`src/rtl/facelet_capture.sv`:
```
// ---------------------------------------------------------------------------
// facelet_capture
//
// Records the nine facelets of one cube face from a colour sensor stream.
// Each capture request waits until the incoming colour has been steady and
// valid for STABLE_CYCLES consecutive cycles, then writes that colour into
// the next free slot of the face buffer.
//
// Parameters:
//   STABLE_CYCLES   consecutive identical valid samples needed (1..65535)
//   TIMEOUT_CYCLES  settle-time limit per facelet (1..2^24-1), only used
//                   when FACELET_CAPTURE_TIMEOUT_EN is defined
//
// Build option:
//   FACELET_CAPTURE_TIMEOUT_EN  when defined, a facelet that never settles
//                               is stored as unknown (3'd7) after
//                               TIMEOUT_CYCLES and error pulses with done.
//                               When undefined, settling waits forever and
//                               error is tied low.
//
// Ports:
//   clock        system clock, rising edge
//   reset        synchronous active-high reset
//   color[2:0]   sensor colour; 0..5 valid, 6/7 invalid
//   capture      one-cycle request to record the next facelet (IDLE only)
//   clear        discard the face buffer and return to IDLE
//   busy         high while settling or storing
//   done         one-cycle pulse when a slot has been written
//   error        one-cycle pulse with done when the slot was a timeout
//   index[3:0]   number of facelets stored (0..9)
//   face_colors  slot i at bits [3i+2:3i]
//   face_valid   high while all nine slots are filled
// ---------------------------------------------------------------------------
//
// state  | meaning
// -------+---------------------------------------------------------------
// IDLE   | waiting for capture, buffer not full
// SETTLE | watching the colour stream for a stable run (or timeout)
// STORE  | writing prev_color into slot index, pulsing done
// FULL   | all nine slots written, holding until clear
//
module facelet_capture #(
  parameter int unsigned STABLE_CYCLES  = 1000,
  parameter int unsigned TIMEOUT_CYCLES = 6500000
) (
  input  logic        clock,
  input  logic        reset,
  input  logic [2:0]  color,
  input  logic        capture,
  input  logic        clear,
  output logic        busy,
  output logic        done,
  output logic        error,
  output logic [3:0]  index,
  output logic [26:0] face_colors,
  output logic        face_valid
);

  typedef enum logic [1:0] {
    IDLE   = 2'd0,
    SETTLE = 2'd1,
    STORE  = 2'd2,
    FULL   = 2'd3
  } state_t;

  localparam logic [15:0] STABLE_TC     = 16'(STABLE_CYCLES);
  localparam logic [2:0]  COLOR_UNKNOWN = 3'd7;
  localparam logic [3:0]  SLOTS         = 4'd9;

  if (STABLE_CYCLES < 1 || STABLE_CYCLES > 65535) begin : g_bad_stable
    $error("facelet_capture: STABLE_CYCLES out of range");
  end
  if (TIMEOUT_CYCLES < 1 || TIMEOUT_CYCLES > 24'hFFFFFF) begin : g_bad_timeout
    $error("facelet_capture: TIMEOUT_CYCLES out of range");
  end

  state_t      state;
  state_t      state_nxt;
  logic [2:0]  prev_color;
  logic [15:0] stable_cnt;
  logic        done_q;

  logic        color_valid;
  logic        color_match;
  logic        stable_hit;
  logic        timeout_hit;
  logic        start;

  assign color_valid = (color < 3'd6);
  assign color_match = color_valid && (color == prev_color);
  // stable_cnt saturates, so ">=" keeps the exit condition true even if the
  // counter were ever to run past the terminal count.
  assign stable_hit  = (stable_cnt >= STABLE_TC);
  assign start       = capture && (index < SLOTS);

  // -------------------------------------------------------------------------
  // Optional settle timeout
  // -------------------------------------------------------------------------
`ifdef FACELET_CAPTURE_TIMEOUT_EN
  localparam logic [23:0] TIMEOUT_TC = 24'(TIMEOUT_CYCLES - 1);

  logic [23:0] timeout_cnt;
  logic        timed_out;
  logic        error_q;

  assign timeout_hit = (timeout_cnt == TIMEOUT_TC);

  always_ff @(posedge clock) begin
    if (reset || clear) begin
      timeout_cnt <= 24'd0;
      timed_out   <= 1'b0;
      error_q     <= 1'b0;
    end else begin
      error_q <= 1'b0;
      case (state)
        IDLE: begin
          if (start) begin
            timeout_cnt <= 24'd0;
            timed_out   <= 1'b0;
          end
        end
        SETTLE: begin
          timeout_cnt <= timeout_cnt + 24'd1;
          // A stable run finishing on the same cycle wins over the timeout.
          if (!stable_hit && timeout_hit) begin
            timed_out <= 1'b1;
          end
        end
        STORE: begin
          error_q <= timed_out;
        end
        default: ;
      endcase
    end
  end

  assign error = error_q;
`else
  assign timeout_hit = 1'b0;
  assign error       = 1'b0;
`endif

  // -------------------------------------------------------------------------
  // State register and next-state logic
  // -------------------------------------------------------------------------
  always_ff @(posedge clock) begin
    if (reset) begin
      state <= IDLE;
    end else begin
      state <= state_nxt;
    end
  end

  always_comb begin
    state_nxt = state;
    case (state)
      IDLE: begin
        if (start) begin
          state_nxt = SETTLE;
        end
      end
      SETTLE: begin
        if (stable_hit || timeout_hit) begin
          state_nxt = STORE;
        end
      end
      STORE: begin
        // index is incremented on this edge; slot 8 is the last one.
        state_nxt = (index == (SLOTS - 4'd1)) ? FULL : IDLE;
      end
      FULL: begin
        state_nxt = FULL;
      end
      default: begin
        state_nxt = IDLE;
      end
    endcase
    if (clear) begin
      state_nxt = IDLE;
    end
  end

  // -------------------------------------------------------------------------
  // Settle tracking and face buffer
  // -------------------------------------------------------------------------
  always_ff @(posedge clock) begin
    if (reset) begin
      prev_color  <= 3'd0;
      stable_cnt  <= 16'd0;
      index       <= 4'd0;
      face_colors <= '1;
      done_q      <= 1'b0;
    end else begin
      done_q <= 1'b0;
      if (clear) begin
        // Also cancels a STORE in flight: no slot write, no done.
        prev_color  <= 3'd0;
        stable_cnt  <= 16'd0;
        index       <= 4'd0;
        face_colors <= '1;
      end else begin
        case (state)
          IDLE: begin
            if (start) begin
              prev_color <= color;
              stable_cnt <= 16'd0;
            end
          end
          SETTLE: begin
            if (stable_hit) begin
              // Hold prev_color: it is the value about to be stored.
              stable_cnt <= stable_cnt;
            end else if (timeout_hit) begin
              prev_color <= COLOR_UNKNOWN;
            end else if (color_match) begin
              if (stable_cnt != 16'hFFFF) begin
                stable_cnt <= stable_cnt + 16'd1;
              end
            end else begin
              stable_cnt <= 16'd0;
              prev_color <= color;
            end
          end
          STORE: begin
            for (int i = 0; i < 9; i++) begin
              if (index == 4'(i)) begin
                face_colors[3*i +: 3] <= prev_color;
              end
            end
            index  <= index + 4'd1;
            done_q <= 1'b1;
          end
          default: ;
        endcase
      end
    end
  end

  assign done       = done_q;
  assign busy       = (state == SETTLE) || (state == STORE);
  assign face_valid = (state == FULL);

endmodule

```
`config.mk`:
```
export PLATFORM = asap7
export DESIGN_NAME = facelet_capture
export DESIGN_NICKNAME = d
export VERILOG_FILES = /design/src/rtl/facelet_capture.sv
export SDC_FILE = /design/constraint.sdc
export NUM_CORES = 1
export LEC_CHECK = 0
export ABC_CLOCK_PERIOD_IN_PS = 249
export BUFFER_PORTS_ARGS = -buffer_cell BUFx2_ASAP7_75t_R
export CORE_UTILIZATION = 48
export CORNER = BC
export CTS_BUF_LIST = BUFx4_ASAP7_75t_R BUFx8_ASAP7_75t_R
export DETAILED_ROUTE_END_ITERATION = 10
export PLACE_DENSITY_LB_ADDON = 0.1
export SLEW_MARGIN = 0
export SYNTH_ARGS = -nofsm -noshare
export SYNTH_HDL_FRONTEND = slang
export SYNTH_SLANG_ARGS = --single-unit
```
`constraint.sdc`:
```
# times in ps, capacitances in fF
create_clock -name clock -period 249 [get_ports clock]
set_input_delay 24.9 -clock clock [delete_from_list [all_inputs] [get_ports clock]]
set_output_delay 24.9 -clock clock [all_outputs]
set_load 2 [all_outputs]
```
==> results of run 1 <==
[layout make-up]
class / count / share of cell area
Clock inverter: 1 / 0.00135
Tie cell: 1 / 0.00101
Sequential cell: 53 / 0.357
Tap cell: 64 / 0.0431
Clock buffer: 7 / 0.0198
Inverter: 40 / 0.0404
Timing Repair Buffer: 49 / 0.0868
Multi-Input combinational cell: 199 / 0.451
[path summary, 6_finish.rpt]
check | from | end | slack [ps]
worst max-delay path | stable_cnt[10] | stable_cnt[13] | 38
worst min-delay path | clear | prev_color[2] | 9
worst max register to register | stable_cnt[10] | stable_cnt[13] | 38
worst min register to register | stable_cnt[15] | stable_cnt[15] | 37
[critical path, delay by kind of cell (launching register included)]
kind / cells / cell delay [ps]
simple gates: 3 / 87
flops: 1 / 51
compound gates: 2 / 45
buf+inv: 1 / 24
[layout by cell type, fill, tap and decap left out, types with 8 or more instances in the layout]
cell and count:
DFFHQNx1 53, NAND2x1 49, INVx1 40, BUFx2 40
AO21x1 32, AND3x1 14, OR3x1 14, OA21x2 13
AND2x2 11, NOR2x1 10, OR4x1 8, BUFx3 8
[cells by family (layout without fill, tap and decap cells)]
kind of cell | count (synthesis) | in the layout | synth area share
other | 1 | 1 | 0.00115
buffers and inverters | 56 | 97 | 0.0807
XOR/XNOR | 5 | 5 | 0.0210
AO/OA/AOI/OAI | 70 | 70 | 0.193
flip-flops | 53 | 53 | 0.405
AND/OR/NAND/NOR | 124 | 124 | 0.299
[routing by layer]
metal  track usage  up-vias
M6               0        0
M4          0.0247       24
M1               -     1103
M5          0.0212        0
M3           0.127      123
M2           0.175     1437
M7               0        -
[where the power goes]
| part | internal (uW) | leakage (uW) | switching [uW] |
|---|---|---|---|
| logic | 16.4 | 0.0214 | 25.4 |
| clock network | 86.0 | 0.000718 | 102 |
| registers | 320 | 0.00762 | 1.74 |
| total | 422 | 0.0297 | 129 |
[metrics by stage]
step | worst slack [ps] | std cells | total power [uW]
after floorplan | 52.2 | 309 | 371
after global routing | 34.9 | 414 | 567
after CTS | 41.7 | 414 | 554
after detailed placement | 35.4 | 406 | 377
final | 38.5 | 414 | 552
after global placement | 37.9 | 406 | 377
[state kept, by name, summed over array words and instances, names as in the netlist]
register     cells
index            4
face_colors     27
state            2
stable_cnt      16
prev_color       3
done             1
==> flow_summary.ini, run 1 <==
[place]
place_congestion = 0.509
portBuffers = 40
detailed_place_hpwl_um = 503
placed_cell_area_um2 = 42.4

[clock_network]
postCtsSetupBuffers = 0
cts_tree = built
numCtsBuffers = 5
cts_root_buf = BUFx4
clkTransAtPathRegs_ps = 22
clockBufferDepth = 2
clock_latency_ps = 44
cts_max_level = 2
cts_hold_buf = 0
ctsResizeCount = 0
cts.sinks = 53

[synthesis]
synth_ff_type = DFFHQNx1
netlist_area_um2 = 38.1
synthCells = 309
ys_warn_count = 1
syn_nets = 316
yosysMostFrequentCell = DFFHQNx1
synth_seq_cells = 53
synth-async-reset-ratio = 0
yosys-top-cells-area = DFFHQNx1 (41%), NAND2x1 (11%), AO21x1 (7.3%)
synth.largest_area_cell = DFFHQNx1
yosysSeqAreaShare = 0.405
synth.avg_cell_area_um2 = 0.123
synth_cell_type_count = 30
synth_top_area_share = 0.405
synth_common_cells = DFFHQNx1 (53), NAND2x1 (49), INVx1 (40), AO21x1 (32)

[cells_and_area]
antenna_cells = 0
syn2layout_area_growth_pct = 13.7
fin_util = 0.567
fill_cells = 442
final_area_um2 = 43.3
fin_nets = 356
layout-drive-gt1-share = 0.297
seq_area_um2 = 15.5
multi_input_area_um2 = 19.6

[power_and_ir_drop]
power.leakage_uw = 0.0297
power_density_nw_per_um2 = 12700
worst_ir_drop_vdd_mv = 4.29

[timing]
maxSlewHeadroom = 0.791
tightest_slew_ps = 66.8
drv_slew = 0
setup_tns_ps = 0
rsz0062_at_grt = no
fin_hold_ws_ps = 8.53
fmax_mhz = 4750
period_minus_slack_ps = 211
period_share = 0.846
fin_skew_ps = 2.77
setup_violations = 0
final_hold_viol_count = 0

[grt]
grt_pass1_wl_um = 1120
grt_pass1_vias = 2430
grtUsageTotal = 0.0710
grt_max_degree = 19
overflow = 0

[worst_setup_path]
critPathArrivalTime_ps = 256
slowest_delay_ps = 51
critPathLaunchType = flop
worstRegToRegCells = 6
end_kind = flop
cp_slowest_cell = DFFHQNx1
cp.required_ps = 294
path_class = flop to flop
path_cells = AND4x1 > AND5x2 > AOI22x1 > BUFx6f > OR3x1 > OA211x2
crit_fanout = 11

[routing]
wl_per_cell_um = 1.66
route.vias.total = 2687
wl_m3_um = 302
drt_iter0_drc = 93
dr_wl_m4_um = 55
drc = 0
dr.max_layer_used = M5
routed_via_density = 6.49
wl_m2_um = 309
detailedRoute.firstPassIterationCount = 2
drt.antenna.violating_nets = 0
wirelength_um = 688

[die]
fp.dieH_um = 10.9
dieArea_um2 = 119
io_pins = 42
core-area_um2 = 76.5
die_w_um = 10.9
initial_core_util = 0.498
fp-row-count = 32

[run_status]
status = finished clean

[worst_hold_path]
hp-class = primary input to flop
hold_depth = 3

[run]
max_cap_viol_count = 0
No activity file was read; power rests on OpenSTA's default activity.
==> run 2, diff against run 1 <==
--- a/config.mk
+++ b/config.mk
@@ -5,7 +5,7 @@
 export SDC_FILE = /design/constraint.sdc
 export NUM_CORES = 1
 export LEC_CHECK = 0
-export ABC_CLOCK_PERIOD_IN_PS = 249
+export ABC_CLOCK_PERIOD_IN_PS = 200
 export BUFFER_PORTS_ARGS = -buffer_cell BUFx2_ASAP7_75t_R
 export CORE_UTILIZATION = 48
 export CORNER = BC
==> constraint.sdc (replaced) <==
# times in ps, capacitances in fF
create_clock -name clock -period 200 [get_ports clock]
set_input_delay 20 -clock clock [delete_from_list [all_inputs] [get_ports clock]]
set_output_delay 20 -clock clock [all_outputs]
set_load 2 [all_outputs]
==> flow_summary.ini, run 2 (synthesized netlist as in run 1, its figures left out) <==
[cells_and_area]
top_regs = face_colors: 27 flops, stable_cnt: 16 flops, index: 4 flops
fill_cells = 461
antenna_cells = 0
seq_area_um2 = 15.5
largest_register = face_colors
largest_reg_flops = 27
final_common_cell = DFFHQNx1
fin_util = 0.588
syn2layout_area_growth_pct = 18.0
layout_common_cells = DFFHQNx1 (53), NAND2x1 (49), INVx1 (40), BUFx2 (40), AO21x1 (32)
multi_input_area_um2 = 19.6
layout-drive-gt1-share = 0.337
final_area_um2 = 45.0
fin_nets = 377

[worst_setup_path]
r2r_start = stable_cnt[6]
critPathArrivalTime_ps = 230
cp_slowest_cell = DFFHQNx1
path_cells = OR4x1 > OR2x2 > AOI22x1 > BUFx3 > BUFx3 > OR3x1 > AND3x1
end_kind = flop
slowest_delay_ps = 48
critPathLaunchType = flop
path_class = flop to flop
critPathLaunch = stable_cnt[6]
path_delay_family = simple AND/OR/NAND/NOR gates
path_buf_inv = 2
crit_fanout = 5
crit_path_frequent_cell = BUFx3
cp.required_ps = 236

[power_and_ir_drop]
worst_ir_drop_vdd_mv = 5.20
power_density_nw_per_um2 = 15100
power.leakage_uw = 0.0321

[timing]
maxSlewHeadroom = 0.800
setup_violations = 0
fin_skew_ps = 4.70
period_share = 0.969
setup_tns_ps = 0
rsz0062_at_grt = no
tightest_slew_ps = 64.1
period_minus_slack_ps = 194
final_hold_viol_count = 0
layout_setup_ws_ps = 6.22
fmax_mhz = 5160
drv_slew = 0

[grt]
overflow = 0
grt_pass1_vias = 2485
grt_pass1_wl_um = 1150
grt_max_degree = 19
grtUsageTotal = 0.0730

[clock_network]
cts.sinks = 53
numCtsBuffers = 5
cts_root_buf = BUFx4
cts_max_level = 2
ctsResizeCount = 0
clkTransAtPathRegs_ps = 22
clock_latency_ps = 45
cts_tree = built
clockBufferDepth = 2

[place]
placed_cell_area_um2 = 43.9
place_congestion = 0.515
dp_slack_ps = 3.30
portBuffers = 40
detailed_place_hpwl_um = 525

[routing]
wl_m2_um = 325
detailedRoute.firstPassIterationCount = 4
drt.antenna.violating_nets = 0
drc = 0
route.vias.total = 2705
wirelength_um = 707
drt_iter0_drc = 44
wl_per_cell_um = 1.63
dr_wl_m4_um = 47
wl_m3_um = 311
routed_via_density = 6.22

[die]
dieArea_um2 = 119
fp.dieH_um = 10.9
die_w_um = 10.9
core-area_um2 = 76.5
io_pins = 42
fp-row-count = 32
initial_core_util = 0.498

[worst_hold_path]
min-delay-start = color[2]
hp-class = primary input to flop

[run]
max_cap_viol_count = 0

[run_status]
status = finished clean
[run 2: layer usage]
metal  global-route usage  vias to the layer above  share of wire
M1                      -                     1145              -
M6                      0                        0              0
M5                 0.0226                        0          0.031
M7                      0                        -              0
M4                 0.0237                       22          0.066
M3                  0.134                      110           0.44
M2                  0.177                     1428           0.46
[run 2: timing repair]
action	in CTS	in global routing
endpoints found under the setup margin	0	8
hold buffers	0	0
setup buffers	0	3
[run 2: metrics by stage]
stage                     cells  hold WS, ps  total power (uW)
final                       435         6.69               678
after global routing        435         4.99               695
after CTS                   432         5.81               679
after detailed placement    424         36.3               474
after global placement      424         35.6               474
after floorplan             309         34.9               462
[run 2: layout make-up]
type,count,area share
clock buffer,7,0.0159
inverter,40,0.0389
tap,64,0.0415
clock inverter,1,0.00194
tie,1,0.000972
sequential,53,0.343
multi-input combinational,199,0.434
timing repair buffer,70,0.123
[run 2: path summary, 6_finish.rpt]
kind / to / slack (ps) / cells after the start
setup / recovery: stable_cnt[14] / 6 / 7
hold / removal: prev_color[2] / 7 / 3
setup reg to reg: stable_cnt[14] / 6 / 7
hold reg to reg: stable_cnt[15] / 37 / 1
[run 2: worst reg2reg max path: cells and delay by family (launching register included)]
kind | cells | stage delay, ps
flops | 1 | 48
buf+inv | 2 | 33
compound gates | 1 | 18
simple gates | 4 | 88
[run 2: report_power, final]
group / internal (uW) / switching [uW]
clock: 87.4 / 130
sequential: 398 / 1.83
combinational: 26.8 / 33.5
total: 513 / 165
==> run 3, diff against run 2 <==
--- a/config.mk
+++ b/config.mk
@@ -7,7 +7,9 @@
 export LEC_CHECK = 0
 export ABC_CLOCK_PERIOD_IN_PS = 200
 export BUFFER_PORTS_ARGS = -buffer_cell BUFx2_ASAP7_75t_R
-export CORE_UTILIZATION = 48
+export CELL_PAD_IN_SITES_DETAIL_PLACEMENT = 0
+export CELL_PAD_IN_SITES_GLOBAL_PLACEMENT = 2
+export CORE_UTILIZATION = 38
 export CORNER = BC
 export CTS_BUF_LIST = BUFx4_ASAP7_75t_R BUFx8_ASAP7_75t_R
 export DETAILED_ROUTE_END_ITERATION = 10
==> flow_summary.ini, run 3 (synthesized netlist as in run 1, its figures left out) <==
[worst_setup_path]
path_delay_family = simple AND/OR/NAND/NOR gates
cp_slowest_cell = DFFHQNx1
path_cells = OR4x1 > OR2x2 > AOI22x1 > BUFx6f > OR3x1 > AND3x1
path_class = flop to flop
regToRegSetupSlack_ps = 5
cp.required_ps = 238
critPathLaunchType = flop
critPathArrivalTime_ps = 233
slowest_delay_ps = 42
end_kind = flop
path_buf_inv = 1
crit_fanout = 8

[power_and_ir_drop]
intPower_uw = 523
power_density_nw_per_um2 = 15100
power.leakage_uw = 0.0329
worst_ir_drop_vdd_mv = 3.94
swShare = 0.240
pwr-share-seq = 0.581
combPwrFrac = 0.089
switchingPower_uw = 165
p_clk_frac = 0.329

[cells_and_area]
layout_common_cells = DFFHQNx1 (53), NAND2x1 (49), INVx1 (40), BUFx2 (40), AO21x1 (32)
antenna_cells = 0
fin_nets = 380
syn2layout_area_growth_pct = 19.8
layout-drive-gt1-share = 0.342
largest_register = face_colors
largest_reg_flops = 27
final_common_cell = DFFHQNx1
top_regs = face_colors: 27 flops, stable_cnt: 16 flops, index: 4 flops

[grt]
grtUsageTotal = 0.0664
overflow = 0
grt_pass1_vias = 2612
grt_max_degree = 19
grt_pass1_wl_um = 1260

[routing]
routed_via_density = 6.17
drt_iter0_drc = 34
route.vias.total = 2752
wirelength_um = 756
detailedRoute.firstPassIterationCount = 2
wl_per_cell_um = 1.70
drc = 0
drt.antenna.violating_nets = 0

[timing]
maxSlewHeadroom = 0.788
fin_hold_ws_ps = 5.45
period_share = 0.977
setup_violations = 0
fmax_mhz = 5120
setup_tns_ps = 0
final_hold_viol_count = 0
tightest_slew_ps = 67.9
rsz0062_at_grt = yes
fin_skew_ps = 5.01
period_minus_slack_ps = 195
drv_slew = 0

[die]
fp.dieH_um = 12.0
dieArea_um2 = 144
fp-row-count = 36
core-area_um2 = 97.1
io_pins = 42
die_w_um = 12.0
initial_core_util = 0.393

[place]
detailed_place_hpwl_um = 582
place_congestion = 0.552
portBuffers = 40

[clock_network]
cts.sinks = 53
clock_latency_ps = 46
cts_hold_buf = 0
cts_tree = built
cts_max_level = 2
clkTransAtPathRegs_ps = 27
numCtsBuffers = 5
cts_root_buf = BUFx4
clockBufferDepth = 2

[worst_hold_path]
hp-class = primary input to flop

[run_status]
status = finished clean

[run]
max_cap_viol_count = 0
[run 3: cell types whose count changed in the layout (fill, tap and decap cells not counted), sizes merged]
cell / change
BUF: +3
[run 3: layout make-up]
type / count / area (um^2)
clock buffers: 7 / 0.787
clock inverters: 1 / 0.0729
fillers: 565 / 51.4
inverters: 40 / 1.75
multi-input cells: 199 / 19.6
flip-flops and latches: 53 / 15.5
well taps: 72 / 2.10
tie cells: 1 / 0.0437
repair buffers: 73 / 5.92
[run 3: layer usage]
metal | part of all wire | vias to the layer above | track usage | wire, um
M1 | - | 1151 | - | -
M2 | 0.46 | 1474 | 0.164 | 351
M3 | 0.46 | 102 | 0.127 | 345
M4 | 0.054 | 25 | 0.0179 | 41
M5 | 0.022 | 0 | 0.0146 | 17
M6 | 0 | 0 | 0 | 0
M7 | 0 | - | 0 | 0
[run 3: metrics by stage]
step	power (uW)	cells	setup slack [ps]	instance area (um^2)	utilization
floorplan	462	309	3.24	38.1	-
finish	688	446	4.69	45.7	0.470
global route	706	446	-1.13	45.7	0.470
detailed placement	475	436	0.218	44.5	0.459
global placement	475	436	5.05	44.5	0.459
CTS	687	444	2.56	45.4	0.467
[run 3: path summary, 6_finish.rpt]
| check | start | to | depth (start not counted) |
|---|---|---|---|
| setup / recovery | stable_cnt[8] | stable_cnt[11] | 6 |
| hold / removal | clear | state[0] | 4 |
| setup reg to reg | stable_cnt[8] | stable_cnt[11] | 6 |
| hold reg to reg | stable_cnt[12] | stable_cnt[12] | 1 |
[run 3: worst min-delay path, cell delays in order]
cell and delay (ps):
BUFx2 11, NOR2x1 13, OAI21x1 9, NOR2x1 8
[run 3: what timing repair did]
action | 4_1_cts | 5_1_grt
resized for setup | 0 | 2
endpoints found under the setup margin | 0 | 5
setup buffers | 0 | 2
[run 3: power by group through the flow]
stage	clock [uW]	combinational (uW)	sequential, uW
2_1_floorplan	0	45.6	417
3_3_place_gp	0	57.9	417
3_5_place_dp	0	57.7	417
4_1_cts	229	57.8	400
5_1_grt	241	64.7	400
6_report	227	61.6	400
